===== config.mk =====
export PLATFORM = asap7
export DESIGN_NAME = a2d_sequencer
export DESIGN_NICKNAME = d
export VERILOG_FILES = /design/src/rtl/a2d_pkg.sv /design/src/rtl/a2d_sequencer.sv
export SDC_FILE = /design/constraint.sdc
export NUM_CORES = 1
export LEC_CHECK = 0
export BUFFER_PORTS_ARGS = -buffer_cell BUFx2_ASAP7_75t_R
export CELL_PAD_IN_SITES_DETAIL_PLACEMENT = 0
export CELL_PAD_IN_SITES_GLOBAL_PLACEMENT = 1
export CORE_ASPECT_RATIO = 0.6
export CORE_UTILIZATION = 47
export CORNER = TC
export CTS_CLUSTER_DIAMETER = 20
export DETAILED_ROUTE_END_ITERATION = 10
export PLACE_DENSITY_LB_ADDON = 0.12
export REMOVE_ABC_BUFFERS = 1
export SETUP_SLACK_MARGIN = 50.0
export SYNTH_ARGS = -nofsm -noshare
export SYNTH_HDL_FRONTEND = slang
export SYNTH_SLANG_ARGS = --single-unit

===== constraint.sdc =====
# times in ps, capacitances in fF
create_clock -name clk -period 586 [get_ports clk]
set_input_delay 117.2 -clock clk [delete_from_list [all_inputs] [get_ports clk]]
set_output_delay 117.2 -clock clk [all_outputs]
set_load 3 [all_outputs]

===== src/rtl/a2d_pkg.sv =====
// Shared types and constants for the A2D round-robin sequencer.
// Pure declarations; no latency.
// No flow control of its own.
package a2d_pkg;

    typedef enum logic [2:0] {
        IDLE,
        CMD,
        WAIT_CMD,
        SETTLE,
        READ,
        WAIT_RD,
        NEXT
    } state_t;

    // Sequencer index 0..3 -> physical A2D channel (channel 2 is unused on the bike)
    localparam logic [3:0][2:0] CHNL_MAP = {3'd4, 3'd3, 3'd1, 3'd0};

    localparam int PERIOD_W_FAST = 10;
    localparam int PERIOD_W_SLOW = 14;

    localparam logic [7:0] WDOG_LIMIT = 8'hFF;

    function automatic int period_w(input int fast_sim);
        return (fast_sim != 0) ? PERIOD_W_FAST : PERIOD_W_SLOW;
    endfunction

    function automatic logic [15:0] build_cmd(input logic [1:0] idx);
        return {2'b00, CHNL_MAP[idx], 11'h000};
    endfunction

endpackage


===== src/rtl/a2d_sequencer.sv =====
// Round-robin SPI A2D scheduler: one 4-channel round per period tick; A2D_TIMEOUT_EN adds a done watchdog.
// Latency: wrt 1 clk after tick; result register updates the clock after the read done.
// Backpressure: waits on SPI done per transaction (forever unless A2D_TIMEOUT_EN).
module a2d_sequencer
    import a2d_pkg::*;
#(
    parameter int FAST_SIM   = 1,
    parameter int SETTLE_CYC = 4
) (
    input  logic        clk,
    input  logic        rst_n,
    input  logic        done,
    input  logic [15:0] resp,
    output logic        wrt,
    output logic [15:0] cmd,
    output logic [11:0] batt,
    output logic [11:0] curr,
    output logic [11:0] brake,
    output logic [11:0] torque,
    output logic        round_done,
    output logic        a2d_err
);

    localparam int         PW          = period_w(FAST_SIM);
    localparam logic [3:0] SETTLE_LOAD = 4'(SETTLE_CYC - 1);

    state_t        state;
    logic [PW-1:0] period_cnt;
    logic          tick;
    logic [1:0]    idx;
    logic [3:0]    settle_cnt;
    logic          unused_resp_hi;

    assign tick           = &period_cnt;
    assign unused_resp_hi = ^resp[15:12];

    always_ff @(posedge clk or negedge rst_n) begin
        if (!rst_n) begin
            period_cnt <= '0;
        end else begin
            period_cnt <= period_cnt + PW'(1);
        end
    end

`ifdef A2D_TIMEOUT_EN
    logic [7:0] wdog;
    logic       err_q;
    assign a2d_err = err_q;
`else
    assign a2d_err = 1'b0;
`endif

    always_ff @(posedge clk or negedge rst_n) begin
        if (!rst_n) begin
            state      <= IDLE;
            idx        <= 2'd0;
            settle_cnt <= 4'd0;
            wrt        <= 1'b0;
            cmd        <= 16'h0000;
            batt       <= 12'h000;
            curr       <= 12'h000;
            brake      <= 12'h000;
            torque     <= 12'h000;
            round_done <= 1'b0;
`ifdef A2D_TIMEOUT_EN
            wdog       <= 8'd0;
            err_q      <= 1'b0;
`endif
        end else begin
            wrt        <= 1'b0;
            round_done <= 1'b0;
`ifdef A2D_TIMEOUT_EN
            wdog       <= 8'd0;
`endif
            case (state)
                IDLE: begin
                    if (tick) begin
                        wrt   <= 1'b1;
                        cmd   <= build_cmd(idx);
                        state <= CMD;
                    end
                end
                CMD: state <= WAIT_CMD;
                WAIT_CMD: begin
                    if (done) begin
                        settle_cnt <= SETTLE_LOAD;
                        state      <= SETTLE;
                    end
`ifdef A2D_TIMEOUT_EN
                    else if (wdog == WDOG_LIMIT) begin
                        err_q <= 1'b1;
                        state <= NEXT;
                    end else begin
                        wdog <= wdog + 8'd1;
                    end
`endif
                end
                SETTLE: begin
                    if (settle_cnt == 4'd0) begin
                        wrt   <= 1'b1;
                        state <= READ;
                    end else begin
                        settle_cnt <= settle_cnt - 4'd1;
                    end
                end
                READ: state <= WAIT_RD;
                WAIT_RD: begin
                    if (done) begin
                        case (idx)
                            2'd0:    batt   <= resp[11:0];
                            2'd1:    curr   <= resp[11:0];
                            2'd2:    brake  <= resp[11:0];
                            default: torque <= resp[11:0];
                        endcase
                        state <= NEXT;
                    end
`ifdef A2D_TIMEOUT_EN
                    else if (wdog == WDOG_LIMIT) begin
                        err_q <= 1'b1;
                        state <= NEXT;
                    end else begin
                        wdog <= wdog + 8'd1;
                    end
`endif
                end
                NEXT: begin
                    if (idx == 2'd3) begin
                        round_done <= 1'b1;
                        idx        <= 2'd0;
                        state      <= IDLE;
                    end else begin
                        idx   <= idx + 2'd1;
                        wrt   <= 1'b1;
                        cmd   <= build_cmd(idx + 2'd1);
                        state <= CMD;
                    end
                end
                default: state <= IDLE;
            endcase
        end
    end

endmodule


===== asap7_excerpts/config.mk =====
# From asap7/config.mk (excerpt)
# A value set with ?= is a default, which the design's own settings replace.
export DONT_USE_CELLS          = *x1p*_ASAP7* *xp*_ASAP7*
export DONT_USE_CELLS          += SDF* ICG*
export PLACE_DENSITY ?= 0.60
export MIN_ROUTING_LAYER       ?= M2
export MIN_CLK_ROUTING_LAYER   ?= M4
export MAX_ROUTING_LAYER       ?= M7

===== asap7_excerpts/tech.lef =====
# From asap7/lef/asap7_tech_1x_201209.lef (excerpt)
LAYER M2
  TYPE ROUTING ;
  DIRECTION HORIZONTAL ;
  WIDTH 0.018 ;
  PITCH 0.045 0.036 ;
END M2
LAYER M3
  TYPE ROUTING ;
  DIRECTION VERTICAL ;
  PITCH 0.036 ;
  WIDTH 0.018 ;
END M3
LAYER M4
  TYPE ROUTING ;
  DIRECTION HORIZONTAL ;
  PITCH 0.048 ;
  WIDTH 0.024 ;
END M4
LAYER M5
  TYPE ROUTING ;
  DIRECTION VERTICAL ;
  PITCH 0.048 ;
  WIDTH 0.024 ;
END M5
LAYER M6
  TYPE ROUTING ;
  DIRECTION HORIZONTAL ;
  PITCH 0.064 ;
  WIDTH 0.032 ;
END M6
LAYER M7
  TYPE ROUTING ;
  DIRECTION VERTICAL ;
  PITCH 0.064 ;
  WIDTH 0.032 ;
  TYPE ROUTING ;
  DIRECTION VERTICAL ;
END M7
# From asap7/lef/asap7sc7p5t_28_R_1x_220121a.lef (excerpt)
SITE asap7sc7p5t
  CLASS CORE ;
  SIZE 0.054 BY 0.270 ;
END asap7sc7p5t

===== asap7_excerpts/setRC.tcl =====
# From asap7/setRC.tcl (excerpt)
# kohm/um and fF/um, for estimates until the routed wires are extracted.
set_layer_rc -layer M2 -resistance 4.62311E-02 -capacitance 1.84542E-01
set_layer_rc -layer M3 -resistance 3.63251E-02 -capacitance 1.53955E-01
set_layer_rc -layer M4 -resistance 2.03083E-02 -capacitance 1.89434E-01
set_layer_rc -layer M5 -resistance 1.93005E-02 -capacitance 1.71593E-01
set_layer_rc -layer M6 -resistance 1.18619E-02 -capacitance 1.76146E-01
set_layer_rc -layer M7 -resistance 1.25311E-02 -capacitance 1.47030E-01
set_wire_rc -signal -resistance 3.23151E-02 -capacitance 1.73323E-01
set_wire_rc -clock -resistance 5.13971E-02 -capacitance 1.44549E-01

===== asap7_excerpts/cells.lib =====
/* Parts of the Liberty data used for synthesis and timing (excerpt, values as in the source).
   Cells: for some kinds of gate, the type with the most total area after synthesis of run 1. It
   also covers part of the worst setup path after layout of run 1. Some of that path's arcs have
   their delay table, with only the index points near the path's slews and loads. Units and nominal
   conditions, the same in each file, are given once. Everything else is left out. */
/* asap7/lib/NLDM/asap7sc7p5t_AO_RVT_TT_nldm_211120.lib.gz */
library (asap7sc7p5t_AO_RVT_TT_nldm_211120) {
  delay_model : table_lookup;
  capacitive_load_unit (1,ff);
  leakage_power_unit : "1pW";
  time_unit : "1ps";
  voltage_unit : "1V";
  nom_temperature : 25;
  nom_voltage : 0.7;
  operating_conditions (PVT_0P7V_25C) {
    process : 1;
    temperature : 25;
    voltage : 0.7;
  }
  cell (AO21x1_ASAP7_75t_R) {
    area : 0.08748;
    leakage_power () {
      value : 121.333;
    }
    pin (Y) {
      direction : output;
      function : "(A1 * A2) + (B)";
    }
    pin (A1) {
      direction : input;
      capacitance : 0.556025;
    }
    pin (A2) {
      direction : input;
      capacitance : 0.57002;
    }
    pin (B) {
      direction : input;
      capacitance : 0.570737;
    }
  }
}
/* asap7/lib/NLDM/asap7sc7p5t_INVBUF_RVT_TT_nldm_220122.lib.gz */
library (asap7sc7p5t_INVBUF_RVT_TT_nldm_211120) {
  lu_table_template (delay_template_7x7_x1) {
    variable_1 : input_net_transition;
    variable_2 : total_output_net_capacitance;
  }
  cell (INVx1_ASAP7_75t_R) {
    area : 0.04374;
    leakage_power () {
      value : 51.1588;
    }
    pin (Y) {
      direction : output;
      function : "!A";
      timing () {
        related_pin : "A";
        timing_sense : negative_unate;
        timing_type : combinational;
        cell_rise (delay_template_7x7_x1) {
          index_1 ("40, 80, 160, 320");
          index_2 ("0.72, 1.44, 2.88");
          values ( \
            "15.6899, 20.6986, 28.2361", \
            "21.0838, 28.1233, 38.7407", \
            "28.5652, 38.3047, 53.061", \
            "38.8422, 52.0426, 72.259" \
          );
        }
      }
    }
    pin (A) {
      direction : input;
      capacitance : 0.619928;
    }
  }
}
/* asap7/lib/NLDM/asap7sc7p5t_OA_RVT_TT_nldm_211120.lib.gz */
library (asap7sc7p5t_OA_RVT_TT_nldm_211120) {
  lu_table_template (delay_template_7x7_x1) {
    variable_1 : input_net_transition;
    variable_2 : total_output_net_capacitance;
  }
  cell (OA21x2_ASAP7_75t_R) {
    area : 0.10206;
    pin (Y) {
      direction : output;
      function : "(A1 * B) + (A2 * B)";
      timing () {
        related_pin : "A2";
        timing_sense : positive_unate;
        timing_type : combinational;
        cell_rise (delay_template_7x7_x1) {
          index_1 ("80, 160, 320");
          index_2 ("1.44, 2.88");
          values ( \
            "37.5219, 41.3087", \
            "46.9983, 50.9958", \
            "59.203, 63.6629" \
          );
        }
      }
    }
    pin (A1) {
      direction : input;
      capacitance : 0.554684;
    }
    pin (A2) {
      direction : input;
      capacitance : 0.584891;
    }
    pin (B) {
      direction : input;
      capacitance : 0.572654;
    }
  }
}
/* asap7/lib/NLDM/asap7sc7p5t_SEQ_RVT_TT_nldm_220123.lib */
library (asap7sc7p5t_SEQ_RVT_TT_nldm_220123) {
  lu_table_template (delay_template_7x7) {
    variable_1 : input_net_transition;
    variable_2 : total_output_net_capacitance;
  }
  cell (DFFASRHQNx1_ASAP7_75t_R) {
    area : 0.37908;
    leakage_power () {
      value : 288.555;
    }
    pin (QN) {
      direction : output;
      function : "IQN";
      timing () {
        related_pin : "CLK";
        timing_sense : non_unate;
        timing_type : rising_edge;
        cell_fall (delay_template_7x7) {
          index_1 ("20, 40, 80");
          index_2 ("11.52, 23.04");
          values ( \
            "107.359, 146.133", \
            "113.046, 151.79", \
            "121.274, 160.028" \
          );
        }
      }
    }
    pin (CLK) {
      direction : input;
      capacitance : 0.462899;
    }
    pin (D) {
      direction : input;
      capacitance : 0.561679;
    }
    pin (RESETN) {
      direction : input;
      capacitance : 0.73979;
    }
    pin (SETN) {
      direction : input;
      capacitance : 1.07945;
    }
    ff (IQN,IQNN) {
      clear : "!SETN";
      clocked_on : "CLK";
      next_state : "!D";
      preset : "!RESETN";
    }
  }
}
/* asap7/lib/NLDM/asap7sc7p5t_SIMPLE_RVT_TT_nldm_211120.lib.gz */
library (asap7sc7p5t_SIMPLE_RVT_TT_nldm_211120) {
  lu_table_template (delay_template_7x7_x1) {
    variable_1 : input_net_transition;
    variable_2 : total_output_net_capacitance;
  }
  cell (AND3x1_ASAP7_75t_R) {
    area : 0.08748;
    pin (Y) {
      direction : output;
      function : "(A * B * C)";
      timing () {
        related_pin : "C";
        timing_sense : positive_unate;
        timing_type : combinational;
        cell_rise (delay_template_7x7_x1) {
          index_1 ("40, 80, 160, 320");
          index_2 ("23.04, 46.08");
          values ( \
            "119.489, 210.214", \
            "124.483, 215.224", \
            "131.498, 222.377", \
            "141.312, 232.267" \
          );
        }
      }
    }
    pin (A) {
      direction : input;
      capacitance : 0.589755;
    }
    pin (B) {
      direction : input;
      capacitance : 0.553015;
    }
    pin (C) {
      direction : input;
      capacitance : 0.55229;
    }
  }
  cell (AND4x1_ASAP7_75t_R) {
    area : 0.10206;
    pin (Y) {
      direction : output;
      function : "(A * B * C * D)";
      timing () {
        related_pin : "C";
        timing_sense : positive_unate;
        timing_type : combinational;
        cell_rise (delay_template_7x7_x1) {
          index_1 ("20, 40");
          index_2 ("5.76, 11.52, 23.04");
          values ( \
            "55.3747, 78.5189, 124.06", \
            "58.8373, 81.9957, 127.555" \
          );
        }
      }
    }
    pin (A) {
      direction : input;
      capacitance : 0.59462;
    }
    pin (B) {
      direction : input;
      capacitance : 0.552521;
    }
    pin (C) {
      direction : input;
      capacitance : 0.549304;
    }
    pin (D) {
      direction : input;
      capacitance : 0.567779;
    }
  }
  cell (NOR2x1_ASAP7_75t_R) {
    area : 0.08748;
    leakage_power () {
      value : 82.0628;
    }
    pin (Y) {
      direction : output;
      function : "(!A * !B)";
    }
    pin (A) {
      direction : input;
      capacitance : 1.00136;
    }
    pin (B) {
      direction : input;
      capacitance : 1.01718;
    }
  }
}

Cells and area after synthesis of run 1, for the excerpt's cell types
Instances and area: DFFASRHQNx1 (count 72, area of all instances 27.294 µm²); AO21x1 (count 51, area of all instances 4.461 µm²); INVx1 (count 62, area of all instances 2.712 µm²); NOR2x1 (count 29, area of all instances 2.537 µm²); AND3x1 (count 16, area of all instances 1.400 µm²); OA21x2 (count 11, area of all instances 1.123 µm²); AND4x1 (count 3, area of all instances 0.306 µm²); types not in the excerpt (26) (count 97, area of all instances 9.652 µm²); all cells (count 341, area of all instances 49.485 µm²).

Slew, load and delay along the final worst setup path of run 1
Loads are pin plus wire capacitance. Wire resistance can move a delay away from a plain table lookup.

Path kind: register to register. Clock arrival at the launching flip-flop: 62.1 ps.

Arcs: DFFASRHQNx1 (timing arc CLK to QN, edges rise to fall, input wire delay 0.0 ps, input transition 22.5 ps, load 11.53 fF, arc delay 106.8 ps, arrival at the output 168.9 ps); INVx1 (timing arc A to Y, edges fall to rise, input wire delay 2.1 ps, input transition 97.4 ps, load 1.74 fF, arc delay 32.7 ps, arrival at the output 203.6 ps); AND4x1 (timing arc C to Y, edges rise to rise, input wire delay 0.0 ps, input transition 38.6 ps, load 13.61 fF, arc delay 88.3 ps, arrival at the output 292.0 ps); AND3x1 (timing arc C to Y, edges rise to rise, input wire delay 2.8 ps, input transition 132.4 ps, load 23.78 fF, arc delay 130.5 ps, arrival at the output 425.3 ps); OA21x2 (timing arc A2 to Y, edges rise to rise, input wire delay 2.7 ps, input transition 223.5 ps, load 0.61 fF, arc delay 49.4 ps, arrival at the output 477.5 ps).

Data arrival time: 477.5 ps. Required time: 631.4 ps. Path slack: 153.9 ps.

==> metrics.txt, run 1 <==
worst r2r dst=curr[0]; final cell utilization of the core=0.573; Synth Warn #=1; Wirelength per Cell=1.73 um; max_cap viols=0; core area=between 100 and 150 um2; ys flop type=DFFASRHQNx1; # hold bufs at CTS=0; Gate Count Post-Synth=341; min setup slack post-route=154 ps; status=finished, final reports clean; crit path max fanout=24; crit path launch type=flip-flop; Final Hold Fails=0; # setup viols final=0; Max rail drop VDD=approximately 0.0015 V; routability cong.=roughly 0.54; Starting Density=0.480; skew final=3.51 ps; M4 routed WL=approximately 130 um; Initial DRT Pass Iterations=3; async set-reset flop share out of synthesis=1.00; detailed-route DRC error count=0; Total GRT Usage=0.0779; maximum clock path buffer count=2; TritonCTS clock tree=built; Arr. time, crit path=478 ps; ant diodes=0; Resized cells post-CTS=0; Die Ht=9.95 um; largest net degree at the start of global routing=57; kind of critical path=reg -> reg; Final ANT Viol Nets=0; vias per cell=roughly 6.1; TritonCTS Sinks=72; Yosys reg bits=between 70 and 80; Hold Crit Start=period_cnt[0]; Lkg Pwr=about 45 nW; post-synth cell types=33; Final HPWL DP=653 um; grt ovf=0; Routed M2 length=405 um; Hold Crit Endpoint=period_cnt[0]; reg-to-reg startpoint=state[0]; M3 routed WL=370 um; Worst-Skew Late Latency=63 ps; CP top delay family=simple AND/OR/NAND/NOR gates; global-route wire length before repair=roughly 1500 um; I/O pin count=86; Crit path required time=631 ps; mapped cell area=between 40 and 50 um2; period utilisation layout=0.737; origin of the worst setup path=state[0]; commonest cells after routing, fill and taps aside=DFFASRHQNx1, TIEHIx1, BUFx2, INVx1, AO21x1; fillers=594; Slew HR=0.238; FMAX=roughly 2300 MHz; Final nets=between 400 and 500; Post-CTS Setup Repair Bufs=0; root buf cell=BUFx4; DIE AREA=152 um2; power per cell area=6900 mW/mm2; DR iter-0 viols=59; IO Port Bufs=67; unrepaired setup endpoints after global routing=false; nature of the critical path endpoint=flip-flop; Die Wd=15.2 um; Vias=3,289; WHS Path Cells=0; max-slew violations=0; Hold Path Class=reg -> reg; row count=29; setup TNS=0 ps; minimum clock period=432 ps; syn avg cell area=0.145 um2; Worst-Margin Slew=244 ps; Seq/Total Area, Yosys=0.552; number of global-route vias before repair=2,981; crit path cell chain=INVx1, AND4x1, AND3x1, OA21x2; max incr delay on CP=between 100 and 150 ps; cells on worst reg2reg path=4; pre-CTS setup slack=between 150 and 200 ps; area grow syn2layout=19.4%; slowest CP cell=AND3x1; layout cell share with drive strength beyond 1=0.277; TritonCTS Buffers=9; total length of routed wires=932 um; crit path buf inv count=1; htree depth=3; FF-to-FF setup slack=154 ps; Clock transition at path regs=23 ps
[metrics by stage]
step | cell area, um2 | total power, mW | instances | hold slack, ps
after floorplan | 50.8 | 0.276 | 396 | 55.5
after global placement | 57.4 | 0.314 | 522 | 58.0
after detailed placement | 57.4 | 0.315 | 522 | 58.7
after CTS | 59.1 | 0.411 | 538 | 60.9
after global routing | 59.1 | 0.424 | 538 | 63.0
final | 59.1 | 0.408 | 538 | 61.2
[worst register-to-register path, stage delays in order (launching register included)]
cell and delay, ps:
DFFASRHQNx1 107, INVx1 35, AND4x1 88, AND3x1 133, OA21x2 52
[power by group]
part	total [mW]	switching, mW	internal, mW	leakage [nW]
combinational	0.137	0.0748	0.0626	31.0
clock	0.0970	0.0519	0.0451	2.05
sequential	0.174	0.0235	0.150	12.1
total	0.408	0.150	0.258	45.2
[cell type report]
cell class,count,area (um2),share of cell area
Sequential cell,72,27.3,0.462
Multi-Input combinational cell,174,16.9,0.285
Timing Repair Buffer,68,4.97,0.0841
Tie cell,86,3.76,0.0636
Inverter,64,2.83,0.0479
Tap cell,58,1.69,0.0286
Clock buffer,12,1.37,0.0232
Clock inverter,4,0.321,0.00543
[worst max path at each step]
stage | end | slack (ps) | cells after the start
after floorplan | curr[0] | 209 | 4
after global placement | curr[0] | 160 | 4
after detailed placement | curr[0] | 158 | 4
after CTS | curr[0] | 158 | 4
after global routing | curr[7] | 141 | 5
final | curr[0] | 154 | 4
[cells by family (layout without fill, tap and decap cells)]
group	after synthesis	count (layout)	synth area share
buf+inv	93	148	0.106
xor+xnor	8	8	0.0259
simple gates	94	94	0.176
other cells	2	86	0.00177
compound gates	72	72	0.139
flops	72	72	0.552
[synthesized netlist by cell type (3+ instances only)]
cell type     n  area share
AND4x1        3      0.0062
AND2x2       17       0.030
AND3x1       16       0.028
OA21x2       11       0.023
NOR2x1       29       0.051
DFFASRHQNx1  72        0.55
NAND2x1       9       0.016
OR4x1         3      0.0062
BUFx3         6       0.011
BUFx2        21       0.031
INVx1        62       0.055
AO21x1       51       0.090
XOR2x2        6       0.019
OR3x1         6       0.011
OR2x2         4      0.0071
[metal layers]
layer / vias to the layer above / track usage / part of all wire
M7: - / 0 / 0
M6: 0 / 0 / 0
M5: 0 / 0.0159 / 0.027
M4: 39 / 0.0478 / 0.14
M3: 225 / 0.123 / 0.40
M2: 1784 / 0.202 / 0.43
M1: 1241 / - / -
[registers in the layout (all words and copies together), names as in the netlist]
register,cells
cmd,3
idx,2
state,3
round_done,1
curr,12
settle_cnt,4
wrt,1
torque,12
brake,12
batt,12
period_cnt,10
Power figures use the tool's default switching activity.
==> inputs of run 2 (changes only) <==
Settings changed: CORE_UTILIZATION 47 to 44.
Clock period 586 ps to 440 ps, I/O delays scaled along.
==> run 2 against run 1 <==
Effect of this change: largest power group unchanged; hold slack worse by 14 ps; utilization down 3.6 points; register-to-register slack worse by 25 ps; highest routed layer unchanged; largest cell class unchanged.
==> metrics.txt, run 2 (synthesized netlist as in run 1, its figures left out) <==
status=finished, final reports clean; Worst-Margin Slew=148 ps; Total GRT Usage=0.0752; maximum clock path buffer count=2; Slew HR=0.538; GRT M4 Usage=0.0470; TritonCTS Buffers=9; Starting Density=0.447; ant diodes=0; sw frac=0.358; DIE AREA=160 um2; largest net degree at the start of global routing=41; root buf cell=BUFx4; I/O pin count=86; vias per cell=slightly above 6; area grow syn2layout=20.2%; number of global-route vias before repair=roughly 3,000; unrepaired setup endpoints after global routing=false; Arr. time, crit path=367 ps; multi-input logic area=16.9 um2; IO Port Bufs=67; Resized cells post-CTS=0; grt ovf=0; min setup slack post-route=129 ps; Net Switching=~0.19 mW; TritonCTS clock tree=built; skew final=3.57 ps; row count=30; Crit path required time=496 ps; Die Ht=10.2 um; Final nets=498; # setup viols final=0; Clk pwr share=0.231; max incr delay on CP=85 ps; Clock transition at path regs=between 20 and 25 ps; M2 Use GR=0.185; sequential share of power=0.414; pre-CTS setup slack=134 ps; Final Hold Fails=0; setup TNS=0 ps; Final ANT Viol Nets=0; Worst-Skew Late Latency=62 ps; Hold Path Class=in -> async; M3 global-route usage=0.120; commonest cells after routing, fill and taps aside=DFFASRHQNx1, TIEHIx1, BUFx2, INVx1, AO21x1; max-slew violations=0; crit path cell chain=INVx2, AND4x1, BUFx3, AND3x1, BUFx3, NOR2x1, AO21x1; most used cell, CP=BUFx3; minimum clock period=311 ps; Initial DRT Pass Iterations=4; Vias=3,280; crit path launch type=flip-flop; total length of routed wires=943 um; core area=111 um2; slowest CP cell=DFFASRHQNx1; max_cap viols=0; nature of the critical path endpoint=flip-flop; detailed-route DRC error count=0; routability cong.=roughly 0.55; Die Wd=15.7 um; TritonCTS Sinks=72; fillers=around 610; Int Pwr=0.349 mW; DR iter-0 viols=59; global-route wire length before repair=about 1500 um; crit path max fanout=15; Wirelength per Cell=1.74 um; Lkg Pwr=45.9 nW; kind of critical path=reg -> reg; Max rail drop VDD=0.00265 V; htree depth=3; layout cell share with drive strength beyond 1=0.280; Sequential Area=27.3 um2; Final HPWL DP=665 um; power per cell area=9140 mW/mm2; combinational power share=0.355; Post-CTS Setup Repair Bufs=0; # hold bufs at CTS=0; FMAX=3220 MHz; GRT Max-Usage Layer=M2; period utilisation layout=0.706
-- run 2: power by group through the flow --
stage / logic, mW / registers [mW] / clock network (mW)
2_1_floorplan: 0.136 / 0.231 / 0
3_3_place_gp: 0.191 / 0.229 / 0
3_5_place_dp: 0.193 / 0.230 / 0
4_1_cts: 0.194 / 0.225 / 0.128
5_1_grt: 0.203 / 0.227 / 0.134
6_report: 0.193 / 0.225 / 0.125
-- run 2: critical path, delay by kind of cell, from the launching register on --
kind | cells | cell delay [ps]
flops | 1 | 85
buf+inv | 3 | 100
compound gates | 1 | 23
simple gates | 3 | 92
-- run 2: area by class of cell --
| cell class | instances | area share |
|---|---|---|
| tap | 60 | 0.0294 |
| tie | 86 | 0.0633 |
| timing repair buffer | 72 | 0.0905 |
| sequential | 72 | 0.459 |
| multi-input combinational | 174 | 0.284 |
| clock buffer | 14 | 0.0267 |
| inverter | 64 | 0.0476 |
-- run 2: per-stage QoR --
step | utilization | total power, mW | area (um2) | cells | hold slack [ps]
after global placement | 0.523 | 0.421 | 57.9 | 528 | 58.1
after detailed placement | 0.523 | 0.423 | 57.9 | 528 | 58.6
after CTS | 0.537 | 0.547 | 59.5 | 542 | 47.8
after global routing | 0.537 | 0.564 | 59.5 | 542 | 45.5
final | 0.537 | 0.544 | 59.5 | 542 | 47.0
after floorplan | - | 0.368 | 50.8 | 396 | 55.5
-- run 2: final timing paths --
check	depth (start not counted)	slack (ps)	start	end
min reg2reg	0	61	period_cnt[0]	period_cnt[0]
max reg2reg	7	129	state[2]	curr[5]
min in group clk	2	49	resp[7]	curr[7]
max in group asynchronous	2	286	rst_n	brake[1]
max	7	129	state[2]	curr[5]
min	1	47	rst_n	brake[8]
-- run 2: per-layer routing --
metal / routed length (um) / vias to the layer above
M1: - / 1247
M4: 122 / 48
M5: 40 / 0
M2: 407 / 1793
M6: 0 / 0
M3: 373 / 192
M7: 0 / -
